[src/rtl/load_unit.sv]
// load_unit: sequential load unit for the data-memory path.
//
// Accepts a load request (byte address + funct3), issues one or two
// word-aligned reads to data memory, extracts the addressed byte lanes,
// applies sign/zero extension and returns the result on a valid/ready port.
//
// Parameters
//   ARCH        data/address width, 32 or 64
//   MISALIGN_EN 1: loads crossing a word boundary are split into two reads
//               0: such loads return an error response
//
// Ports
//   clk, rst_n      clock (rising edge), asynchronous active-low reset
//   req_valid_in    request valid
//   req_ready_out   unit idle and able to accept a request
//   req_addr_in     byte address of the load
//   req_func3_in    load type (funct3)
//   dmem_re_out     data-memory read enable
//   dmem_addr_out   word-aligned read address
//   dmem_rdata_in   read data, valid the cycle after dmem_re_out
//   rsp_valid_out   response valid
//   rsp_ready_in    consumer accepts the response
//   rsp_data_out    extended load result
//   rsp_err_out     misaligned (when not splitting) or illegal funct3
module load_unit #(
  parameter int ARCH        = 32,
  parameter bit MISALIGN_EN = 1'b1
) (
  input  logic            clk,
  input  logic            rst_n,
  input  logic            req_valid_in,
  output logic            req_ready_out,
  input  logic [ARCH-1:0] req_addr_in,
  input  logic [2:0]      req_func3_in,
  output logic            dmem_re_out,
  output logic [ARCH-1:0] dmem_addr_out,
  input  logic [ARCH-1:0] dmem_rdata_in,
  output logic            rsp_valid_out,
  input  logic            rsp_ready_in,
  output logic [ARCH-1:0] rsp_data_out,
  output logic            rsp_err_out
);

  localparam int BYTES = ARCH / 8;
  localparam int OFFW  = $clog2(BYTES);

  typedef enum logic [2:0] {
    IDLE = 3'd0,
    RD0  = 3'd1,
    RD1  = 3'd2,
    LAT  = 3'd3,
    RESP = 3'd4,
    ERR  = 3'd5
  } state_t;

  // funct3 values legal for this width; LD and LWU exist only on 64-bit
  function automatic logic func3_legal(input logic [2:0] f);
    logic ok;
    case (f)
      3'd0, 3'd1, 3'd2, 3'd4, 3'd5: ok = 1'b1;
      3'd3, 3'd6:                   ok = (ARCH == 64);
      default:                      ok = 1'b0;
    endcase
    return ok;
  endfunction

  // access size in bytes
  function automatic logic [3:0] func3_size(input logic [2:0] f);
    logic [3:0] sz;
    case (f)
      3'd0, 3'd4: sz = 4'd1;
      3'd1, 3'd5: sz = 4'd2;
      3'd2, 3'd6: sz = 4'd4;
      3'd3:       sz = 4'd8;
      default:    sz = 4'd1;
    endcase
    return sz;
  endfunction

  // LB/LH/LW/LD sign-extend; the unsigned forms have funct3[2] set
  function automatic logic func3_signed(input logic [2:0] f);
    return ~f[2];
  endfunction

  // access runs past the end of the addressed word
  function automatic logic is_split(input logic [OFFW-1:0] off, input logic [2:0] f);
    return (int'(off) + int'(func3_size(f))) > BYTES;
  endfunction

  // shift the addressed bytes down to lane 0, then sign/zero extend.
  // A full-width load has nbits == ARCH, so it passes through untouched.
  function automatic logic [ARCH-1:0] extract(input logic [2*ARCH-1:0] cat,
                                              input logic [OFFW-1:0]   off,
                                              input logic [2:0]        f);
    logic [2*ARCH-1:0] sh;
    logic [ARCH-1:0]   res;
    logic              sbit;
    int                nbits;
    sh    = cat >> {off, 3'b000};
    nbits = 8 * int'(func3_size(f));
    sbit  = 1'b0;
    res   = {ARCH{1'b0}};
    for (int i = 0; i < ARCH; i++) begin
      sbit   = sbit | (sh[i] & (i == nbits - 1));
      res[i] = (i < nbits) ? sh[i] : (sbit & func3_signed(f));
    end
    return res;
  endfunction

  state_t            state_r, state_s;
  logic [ARCH-1:0]   addr_r;
  logic [2:0]        func3_r;
  logic [ARCH-1:0]   word0_r;
  logic              req_ready_r, dmem_re_r, rsp_valid_r, rsp_err_r;
  logic [ARCH-1:0]   dmem_addr_r, rsp_data_r;
  logic              req_ready_s, dmem_re_s, rsp_valid_s, rsp_err_s;
  logic [ARCH-1:0]   dmem_addr_s, rsp_data_s;
  logic              accept_s, req_split_s, cur_split_s;
  logic [ARCH-1:0]   req_base_s, cur_base_s;
  logic [2*ARCH-1:0] cat_s;

  // request decode and address helpers
  always_comb begin
    accept_s    = req_valid_in & req_ready_r & (state_r == IDLE);
    req_split_s = is_split(req_addr_in[OFFW-1:0], req_func3_in);
    cur_split_s = is_split(addr_r[OFFW-1:0], func3_r);
    req_base_s  = {req_addr_in[ARCH-1:OFFW], {OFFW{1'b0}}};
    cur_base_s  = {addr_r[ARCH-1:OFFW], {OFFW{1'b0}}};
    // the second word arrives in LAT; word1 is zero for a single read
    if (cur_split_s) begin
      cat_s = {dmem_rdata_in, word0_r};
    end else begin
      cat_s = {{ARCH{1'b0}}, dmem_rdata_in};
    end
  end

  // next-state logic
  always_comb begin
    state_s = state_r;
    case (state_r)
      IDLE: begin
        if (accept_s) begin
          if (!func3_legal(req_func3_in) || (req_split_s && !MISALIGN_EN)) begin
            state_s = ERR;
          end else begin
            state_s = RD0;
          end
        end else begin
          state_s = IDLE;
        end
      end
      RD0:  state_s = cur_split_s ? RD1 : LAT;
      RD1:  state_s = LAT;
      LAT:  state_s = RESP;
      RESP: state_s = rsp_ready_in ? IDLE : RESP;
      ERR:  state_s = rsp_ready_in ? IDLE : ERR;
      default: state_s = IDLE;
    endcase
  end

  // next values of the registered outputs, decoded from the next state
  always_comb begin
    req_ready_s = (state_s == IDLE);
    rsp_valid_s = (state_s == RESP) || (state_s == ERR);
    rsp_err_s   = (state_s == ERR);
    dmem_re_s   = 1'b0;
    dmem_addr_s = {ARCH{1'b0}};
    case (state_s)
      // RD0 is only entered from IDLE, before addr_r has been loaded
      RD0: begin
        dmem_re_s   = 1'b1;
        dmem_addr_s = req_base_s;
      end
      RD1: begin
        dmem_re_s   = 1'b1;
        dmem_addr_s = cur_base_s + ARCH'(BYTES);
      end
      default: begin
        dmem_re_s   = 1'b0;
        dmem_addr_s = {ARCH{1'b0}};
      end
    endcase
    case (state_r)
      LAT:     rsp_data_s = extract(cat_s, addr_r[OFFW-1:0], func3_r);
      RESP:    rsp_data_s = rsp_ready_in ? {ARCH{1'b0}} : rsp_data_r;
      default: rsp_data_s = {ARCH{1'b0}};
    endcase
  end

  // state and output registers
  always_ff @(posedge clk or negedge rst_n) begin
    if (!rst_n) begin
      state_r     <= IDLE;
      req_ready_r <= 1'b1;
      dmem_re_r   <= 1'b0;
      dmem_addr_r <= {ARCH{1'b0}};
      rsp_valid_r <= 1'b0;
      rsp_data_r  <= {ARCH{1'b0}};
      rsp_err_r   <= 1'b0;
    end else begin
      state_r     <= state_s;
      req_ready_r <= req_ready_s;
      dmem_re_r   <= dmem_re_s;
      dmem_addr_r <= dmem_addr_s;
      rsp_valid_r <= rsp_valid_s;
      rsp_data_r  <= rsp_data_s;
      rsp_err_r   <= rsp_err_s;
    end
  end

  // request capture and first-word capture for split loads
  always_ff @(posedge clk or negedge rst_n) begin
    if (!rst_n) begin
      addr_r  <= {ARCH{1'b0}};
      func3_r <= 3'd0;
      word0_r <= {ARCH{1'b0}};
    end else begin
      if (accept_s) begin
        addr_r  <= req_addr_in;
        func3_r <= req_func3_in;
      end
      if (state_r == RD1) begin
        word0_r <= dmem_rdata_in;
      end
    end
  end

  assign req_ready_out = req_ready_r;
  assign dmem_re_out   = dmem_re_r;
  assign dmem_addr_out = dmem_addr_r;
  assign rsp_valid_out = rsp_valid_r;
  assign rsp_data_out  = rsp_data_r;
  assign rsp_err_out   = rsp_err_r;

endmodule

[config.mk]
export PLATFORM = ihp-sg13g2
export DESIGN_NAME = load_unit
export DESIGN_NICKNAME = d
export VERILOG_FILES = /design/src/rtl/load_unit.sv
export SDC_FILE = /design/constraint.sdc
export NUM_CORES = 1
export LEC_CHECK = 0
export BUFFER_PORTS_ARGS = -buffer_cell sg13g2_buf_2
export CORE_MARGIN = 22
export CORE_UTILIZATION = 55
export CTS_BUF_LIST = sg13g2_buf_2 sg13g2_buf_4 sg13g2_buf_8
export CTS_CLUSTER_SIZE = 6
export DETAILED_ROUTE_END_ITERATION = 8
export HOLD_SLACK_MARGIN = 0.02
export PLACE_DENSITY = 0.83
export SKIP_CTS_REPAIR_TIMING = 1
export SYNTH_ARGS = -nofsm -noshare
export SYNTH_HDL_FRONTEND = slang
export SYNTH_SLANG_ARGS = --single-unit
[constraint.sdc]
create_clock -name clk -period 2.47 [get_ports clk]
set_input_delay 0.494 -clock clk [delete_from_list [all_inputs] [get_ports clk]]
set_output_delay 0.494 -clock clk [all_outputs]
set_load 0.005 [all_outputs]
# After elaboration in Yosys (flattened, before gate mapping)

Cells that the tools add are included.

Add/subtract/negate cells: 3
Magnitude comparators: 33
Equal/unequal tests: 50
Shifts and indexed selects: 1
Multiplexer cells: 48
Bitwise gates (word level): 98
Reduce and logical (&&, ||, !) cells: 9

Operators with widths:

| cell                    | count |
|---|---|
| $eq A6 B8 Y1 const A    | 16 |
| $pmux W32 S2            | 2 |
| $lt A5 B7 Y1 const A    | 16 |
| $and A1 B1 Y1           | 66 |
| $eq A5 B8 Y1 const A    | 8 |
| $mux W64                | 1 |
| $shr A64 B5 Y32         | 1 |
| $lt A4 B7 Y1 const A    | 8 |
| $mux W1                 | 37 |
| $add A32 B3 Y32 const B | 1 |
| $eq A4 B8 Y1 const A    | 4 |
| $logic_not A32 Y1       | 1 |
| $mux W32                | 1 |
| $or A1 B1 Y1            | 31 |
| $lt A3 B7 Y1 const A    | 4 |
| $eq A3 B3 Y1 const B    | 8 |
| $eq A3 B2 Y1 const B    | 6 |
| $pmux W3 S6             | 1 |
| $eq A3 B8 Y1 const A    | 2 |
| $lt A1 B7 Y1 const A    | 2 |
| $lt A2 B7 Y1 const A    | 2 |
| $eq A3 B1 Y1 const B    | 4 |
| $mux W3                 | 4 |
| $pmux W4 S3             | 1 |
| other kinds (11)        | 15 |

Register bits after elaboration: 138
Input port bits: 71
Output and inout bits: 68

# Logic depth before layout (Yosys ltp)

Gate-level depths: netlist of the first run.

Depth in word-level cells: 42
Depth in mapped cells: 11

# Worst setup path before layout of the first run

Ideal clock, no wire load.

Path type: flip-flop to flip-flop
From: register func3_r[1]
To: register rsp_data_r[17] (netlist: rsp_data_out[17])
Library setup time: 0.122 ns
Arrival: 1.350 ns
Data required time: 2.348 ns
Path slack: 0.998 ns
Stages on the path, launching flop included: 12
Buffers on the path: 4
Clock period less this slack: 1.472 ns
Cell sequence: dfrbpq_1 -> buf_8 -> nand3b_1 -> a21o_1 -> buf_4 -> nand2_2 -> buf_4 -> buf_8 -> mux2_1 -> mux2_1 -> a221oi_1 -> nand2_1

Word-level cells in the longest chain between the ends: 28

Ends and longest elaborated chain:

| what                                 | RTL line | RTL |
|---|---|---|
| start: declaration                   | 112      | `logic [2:0] func3_r;` |
| start signal: assignment             | 220      | `func3_r <= req_func3_in;` |
| $eq A3 B2 Y1 (tied with other cells) | 70       | `case (f)` |
| $reduce_or A2 Y1                     | 70       |  |
| $pmux W4 S3 (*)                      | 70       |  |
| $add A2 B4 Y5                        | 87       | `return (int'(off) + int'(func3_size(f))) > BYTES;` |
| $gt A5 B3 Y1                         | 87       |  |
| $mux W64                             | 130      | `if (cur_split_s) begin` |
| $shr A64 B5 Y32                      | 99       | `sh = cat >> {off, 3'b000};` |
| $and A1 B1 Y1                        | 104      | `sbit = sbit \| (sh[i] & (i == nbits - 1));` |
| $or A1 B1 Y1 (17 in a row)           | 104      |  |
| $and A1 B1 Y1                        | 105      | `res[i] = (i < nbits) ? sh[i] : (sbit & func3_signed(f));` |
| $mux W1 (*)                          | 105      |  |
| $pmux W32 S2 (*)                     | 183      | `case (state_r)` |
| end signal: assignment               | 198      | `rsp_data_r <= {ARCH{1'b0}};` |
| end signal: assignment               | 206      | `rsp_data_r <= rsp_data_s;` |
| end: declaration                     | 115      | `logic [ARCH-1:0] dmem_addr_r, rsp_data_r;` |

Mark *: on every way between the ends. The rest lies on a longest branch, timed or not. The select of a mux whose other input is x is not followed.
A chain may end at the register's enable or synchronous reset.

# Final worst setup path of the first run

From: register addr_r[0]
To: register rsp_data_r[18] (netlist: rsp_data_out[18])

Word-level cells in the longest chain between the ends: 26

Ends and longest elaborated chain:

| what                       | RTL line | RTL |
|---|---|---|
| start: declaration         | 111      | `logic [ARCH-1:0] addr_r;` |
| start signal: assignment   | 214      | `addr_r <= {ARCH{1'b0}};` |
| start signal: assignment   | 219      | `addr_r <= req_addr_in;` |
| $add A2 B4 Y5              | 87       |  |
| $gt A5 B3 Y1               | 87       |  |
| $mux W64                   | 130      |  |
| $shr A64 B5 Y32 (*)        | 99       |  |
| $and A1 B1 Y1              | 104      |  |
| $or A1 B1 Y1 (18 in a row) | 104      |  |
| $and A1 B1 Y1              | 105      |  |
| $mux W1 (*)                | 105      |  |
| $pmux W32 S2 (*)           | 183      |  |

Mark *: on every way between the ends. The rest lies on a longest branch, timed or not.

==> results of run 1 <==
## stage by stage
| stage | worst slack (ps) | total power [µW] | area [µm²] | hold slack, ps | util (%) |
|---|---|---|---|---|---|
| floorplan | 997.9 | 6464 | 12910 | 273.6 | - |
| global placement | 509.4 | 7028 | 14130 | 279.4 | 61.20 |
| detailed placement | 428.6 | 7150 | 14130 | 289.6 | 61.20 |
| CTS | 429.2 | 9329 | 15320 | 298.3 | 66.38 |
| global route | 231.9 | 9738 | 15320 | 311.6 | 66.38 |
| finish | 382.3 | 9341 | 15320 | 298.3 | 66.38 |
## metal layers
metal | vias up | global-route usage [%] | share of wire (%)
Metal1 | 2941 | - | -
Metal4 | 2 | 0.3563 | 4.9
Metal3 | 226 | 14.63 | 44
Metal5 | - | 0 | 0.0037
Metal2 | 2801 | 23.23 | 51
## path summary, 6_finish.rpt
| kind | start | cells after the start | slack [ps] | to |
|---|---|---|---|---|
| setup / recovery | addr_r[0] | 11 | 380 | rsp_data_out[18] |
| hold / removal | rsp_data_out[0] | 2 | 300 | rsp_data_out[0] |
| setup reg to reg | addr_r[0] | 11 | 380 | rsp_data_out[18] |
| hold reg to reg | rsp_data_out[0] | 2 | 300 | rsp_data_out[0] |
| max in group asynchronous | rst_n | 4 | 1280 | addr_r[16] |
| min in group asynchronous | rst_n | 1 | 480 | word0_r[28] |
## cell usage after synthesis
master | n | area share (%)
or2_1 | 2 | 0.14
nand4_1 | 6 | 0.51
nand2b_1 | 6 | 0.42
nand2b_2 | 1 | 0.11
dfrbpq_1 | 135 | 51
nor3_1 | 4 | 0.28
nand2_1 | 110 | 6.2
nor2_1 | 32 | 1.8
nor4_2 | 1 | 0.17
mux4_1 | 1 | 0.30
nand3_1 | 19 | 1.3
nor2b_2 | 1 | 0.098
mux2_1 | 110 | 15
a22oi_1 | 22 | 1.9
tielo | 1 | 0.056
buf_8 | 5 | 0.91
buf_2 | 7 | 0.49
nand3b_1 | 9 | 0.89
a21oi_2 | 1 | 0.11
and4_1 | 4 | 0.45
a21oi_1 | 13 | 0.91
xnor2_1 | 18 | 2.0
nor2_2 | 2 | 0.17
a221oi_1 | 17 | 1.9
and2_1 | 20 | 1.4
inv_1 | 16 | 0.68
buf_4 | 9 | 1.0
nor3_2 | 1 | 0.13
buf_1 | 32 | 1.8
or4_1 | 1 | 0.11
and3_1 | 6 | 0.59
nor4_1 | 2 | 0.17
o21ai_1 | 49 | 3.4
a21o_1 | 10 | 0.98
nand2_2 | 1 | 0.084
and4_2 | 1 | 0.13
nor2b_1 | 5 | 0.35
xor2_1 | 11 | 1.2
## state kept, by name, summed over array words and instances, names as in the netlist
name	cells
addr_r	32
dmem_addr_out	30
dmem_re_out	1
func3_r	3
req_ready_out	1
rsp_data_out	32
rsp_err_out	1
rsp_valid_out	1
state_r	2
word0_r	32
## power by group
part	internal, µW	switching [µW]	total [µW]
logic	1390	1300	2690
registers	4110	389	4500
clock network	1460	702	2160
total	6950	2390	9340
## tightest hold or removal path: stages (launching register included)
cell	delay [ps]
dfrbpq_1	180
nand2_1	40
nand2_1	40
## layout by cell type (no fill, tap or decap), drive strengths merged
cell type	Yosys	routed
a21oi	14	14
or4	1	1
xnor2	18	18
nor3	5	5
nor4	3	3
nand3b	9	9
or2	2	2
nor2	34	34
dfrbpq	135	135
mux4	1	1
nand3	19	19
buf	53	257
mux2	110	110
nand4	6	6
nor2b	6	6
nand2b	7	7
a221oi	17	17
and4	5	5
inv	16	23
and2	20	20
tielo	1	2
o21ai	49	49
nand2	111	111
and3	6	6
a22oi	22	22
xor2	11	11
a21o	10	10
## cells by family after synthesis
family / count (synthesis) / share of synthesized area [%]
compound gates: 112 / 9.221
xor+xnor: 29 / 3.263
buf+inv: 69 / 4.895
flops: 135 / 51.27
mux: 111 / 15.77
other cells: 1 / 0.05626
simple gates: 234 / 15.53
## final cells by class
type / count / area (µm²)
multi-input combinational: 486 / 5648
tie: 2 / 14.52
clock buffer: 49 / 1156
inverter: 16 / 87.09
fill: 1068 / 7760
timing repair buffer: 208 / 1762
sequential: 135 / 6613
clock inverter: 7 / 38.10
==> metrics.txt, run 1 <==
DR vias=5970; overall routing resource usage=9.301%; Hold Crit Class=flip-flop to flip-flop; peak supply drop=a little over 0.01 V; synthesized area per cell=around 19 µm²; Setup Skew=roughly 9 ps; synth warn=1; Leakage=0.6003 µW; Metal2 Wirelength=13.78 mm; Max FO, Critical Path=8; Pwr Density=609.8 nW/µm²; # rows=40; Overflow after GRT=0; maxcap violations=0; max-fanout violation count=1; Yosys cell types=38; CTS tree=built; Critical Path End Type=flip-flop; vias in the first global route=around 6000; Num CTS Buffers=between 40 and 50; Final TNS setup=0 ps; final hold viol count=0; clock transition at the registers of the reported paths=about 30 ps; Critical-path top delay cell=a221oi_1; Placed Cells=roughly 850; initial antenna violation count=0; Clock Sinks=between 100 and 150; Top Family by Delay on Critical Path=buffers and inverters; Post-route DRC=0; sequential area share after synthesis=51.27%; RD Place Congestion=~0.57; clock insertion delay at the later pin of the skew report=around 300 ps; Layout area overhead=18.75%; Mapped Area=approximately 13000 µm²; crit share post-route=84.52%; Worst EP required=2650 ps; Root Driver=buf_8; I/O pins=139; Slew HR=81.32%; full die area=38870 µm²; first-pass GRT wire length=about 41 mm; CTS Buffer Depth=3; Initial Util=a little under three fifths; share of layout cells above drive strength 1=about 22%; clock period minus worst slack=2088 ps; Worst Path Buf+Inv=4; failing checks=fanout limit; Final ANT Viol Nets=0; die span in y=197.2 µm; RSZ-0062 raised after global routing=false; final setup fails=0; WP data arrival=2260 ps; Setup CP Type=flip-flop to flip-flop; worst-margin pin slew=between 400 and 500 ps; number of cells produced by synthesis=approximately 690; Metal3 routed WL=12.06 mm; Routed Wire Length=27.18 mm; maximum number of pins on one net before global-route repair=17; nets=approximately 970; Peak Freq=roughly 480 MHz; core area=roughly 23000 µm²; CP Launch Type=flip-flop; Largest stage delay, worst path=around 310 ps; number of tapcells=0; Port Buffer Count=between 100 and 150; vias per cell=approximately 6.6; max-slew violations=0; most frequent CP cell=buf_1; total length of routed Metal4 wires=between 1 and 1.5 mm; Die Wd=about 200 µm; status=finished with violations; htree depth=5; Yosys reg bits=between 100 and 150; Post-DP HPWL=roughly 22 mm; final non-filler cell total=~900; first drt pass iteration count=4; Antenna diodes=0; CP cell instances=buf_1, nor2_2, buf_1, nand2b_2, nand2_2, mux4_1, and3_1, a221oi_1, buf_1, buf_1, nand2_1; DR iter-0 viols=488; Avg WL per Cell=around 30 µm
Power figures use the tool's default switching activity.
==> inputs of run 2 (changes only) <==
CORE_UTILIZATION = 52   (was 55)
clock period = 1.78 ns   (was 2.47 ns; I/O delays follow)
==> run 2 against run 1 <==
The flow still finishes with violations (fanout limit). Die area increased by 4.5%. Sequential power up 38%. Clock skew rose by 0.66 ps. Register-to-register slack lost 250 ps. Cell area rose by 0.81%. Non-clock buffer count grew 13. Cell count is 1.4% higher.
==> metrics.txt, run 2 (same netlist as run 1, synthesis figures left out) <==
worst reg2reg startpoint=func3_r[1]; peak supply drop=around 0.03 V; Overflow after GRT=0; DR vias=5757; CTS Buffer Depth=3; clock period minus worst slack=1649 ps; most frequent CP cell=nand3b_1; Final TNS setup=0 ps; Setup CP Type=flip-flop to flip-flop; critical path endpoint=rsp_data_out[29]; Root Driver=buf_8; max-slew violations=0; Clock Sinks=135; number of tapcells=0; failing checks=fanout limit; worst-margin pin slew=between 400 and 500 ps; Max FO, Critical Path=8; Leakage=0.6700 µW; CTS tree=built; vias per cell=6.285; RSZ-0062 raised after global routing=false; Peak Freq=about 610 MHz; Initial Util=between 50% and 60%; maximum number of pins on one net before global-route repair=17; DR iter-0 viols=342; commonest non-fill, non-tap cell in the layout=buf_2; Sw Pwr=approximately 3300 µW; Layout area overhead=19.70%; Seq. cell area=approximately 6600 µm²; # rows=between 40 and 50; FF-to-FF setup slack=about 130 ps; overall routing resource usage=8.705%; Routed Wire Length=~26 mm; WP data arrival=1820 ps; reg2reg path depth=8; RD Place Congestion=~0.5; share of layout cells above drive strength 1=a little under a quarter; cell-internal power=slightly below 10000 µW; Avg WL per Cell=roughly 29 µm; initial antenna violation count=0; I/O pins=between 100 and 150; combinational share of power=~29%; Antenna diodes=0; nets=around 980; Num CTS Buffers=49; Tot Pwr=approximately 13000 µW; CP Launch Type=flip-flop; maxcap violations=0; final setup fails=0; vias in the first global route=around 6000; Worst Path Buf+Inv=1; full die area=approximately 40000 µm²; CP cell instances=nand3b_1, a21o_1, nand2_2, mux4_1, and3_1, a221oi_1, buf_1, nand3b_1; core area=between 20000 and 25000 µm²; crit share post-route=approximately 90%; Critical-path top delay cell=mux4_1; Hold Crit Class=input port to flip-flop; final hold viol count=0; power share of the clock group=23.1%; first-pass GRT wire length=~40 mm; Slew HR=80.63%; leading cell types in the layout, fill and taps excluded=147 x buf_2, 135 x dfrbpq_1, 110 x nand2_1, 110 x mux2_1, 72 x buf_1; Die Wd=between 200 and 250 µm; Flop pwr share=between 40% and 50%; die span in y=between 200 and 250 µm; Top Family by Delay on Critical Path=simple AND/OR/NAND/NOR gates; Reg-to-Reg End=rsp_data_out[29]; Sw Share=around a quarter; Port Buffer Count=~140; Setup Skew=a little under 10 ps; clock insertion delay at the later pin of the skew report=around 300 ps; first drt pass iteration count=5; Final ANT Viol Nets=0; status=finished with violations; Worst EP required=~2000 ps; max-fanout violation count=1; Critical Path End Type=flip-flop; Post-DP HPWL=21.16 mm; filler instances=about 1200; Pwr Density=between 800 and 900 nW/µm²; multi-input logic area=around 5600 µm²; Post-route DRC=0; htree depth=5; clock transition at the registers of the reported paths=30 ps; Setup crit start=func3_r[1]; Largest stage delay, worst path=between 200 and 300 ps; critical path depth=8
-- run 2: cell type report --
| cell class | instances | share of cell area, % |
|---|---|---|
| flip-flops and latches | 135 | 42.83 |
| multi-input cells | 486 | 36.58 |
| repair buffers | 221 | 12.21 |
| clock buffers | 49 | 7.484 |
| inverters | 16 | 0.5640 |
| clock inverters | 7 | 0.2467 |
| tie cells | 2 | 0.09400 |
-- run 2: worst min-delay path, delay by kind of cell --
family	cells	cell delay [ps]
buffers and inverters	1	70
AO/OA/AOI/OAI	1	40
AND/OR/NAND/NOR	1	30
-- run 2: metal layers --
metal   GRT usage [%]  vias up  wire (µm)
Metal4         0.1673        2        861
Metal1              -     2965          -
Metal2          21.31     2630      13540
Metal5              0        -          2
Metal3          14.15      160      12050
-- run 2: how the worst min path moves through the flow --
stage,endpoint,slack [ps],cells past startpoint,from
4_1_cts,dmem_addr_out[10],210,3,req_addr_in[10]
3_5_place_dp,rsp_data_out[0],280,2,rsp_data_out[0]
2_1_floorplan,rsp_data_out[0],270,2,rsp_data_out[0]
3_3_place_gp,rsp_data_out[0],280,2,rsp_data_out[0]
5_1_grt,dmem_addr_out[10],210,3,req_addr_in[10]
6_report,dmem_addr_out[30],230,3,req_addr_in[30]
-- run 2: stage by stage --
stage	worst slack [ps]	util, %	hold WS [ps]	cell area [µm²]	cells
2_1_floorplan	307.9	-	273.6	12910	692
3_3_place_gp	142.0	58.54	275.6	14240	860
3_5_place_dp	111.0	58.54	281.6	14240	860
4_1_cts	113.1	63.45	212.7	15440	916
5_1_grt	9.638	63.48	209.1	15440	916
6_report	130.5	63.48	229.7	15440	916
-- run 2: power groups by stage --
stage               clock [µW]  sequential [µW]  combinational [µW]
finish                    3000             6210                3760
global route              3150             6300                4070
CTS                       3020             6200                3730
detailed placement           0             6230                3690
global placement             0             6210                3630
floorplan                    0             6060                2910
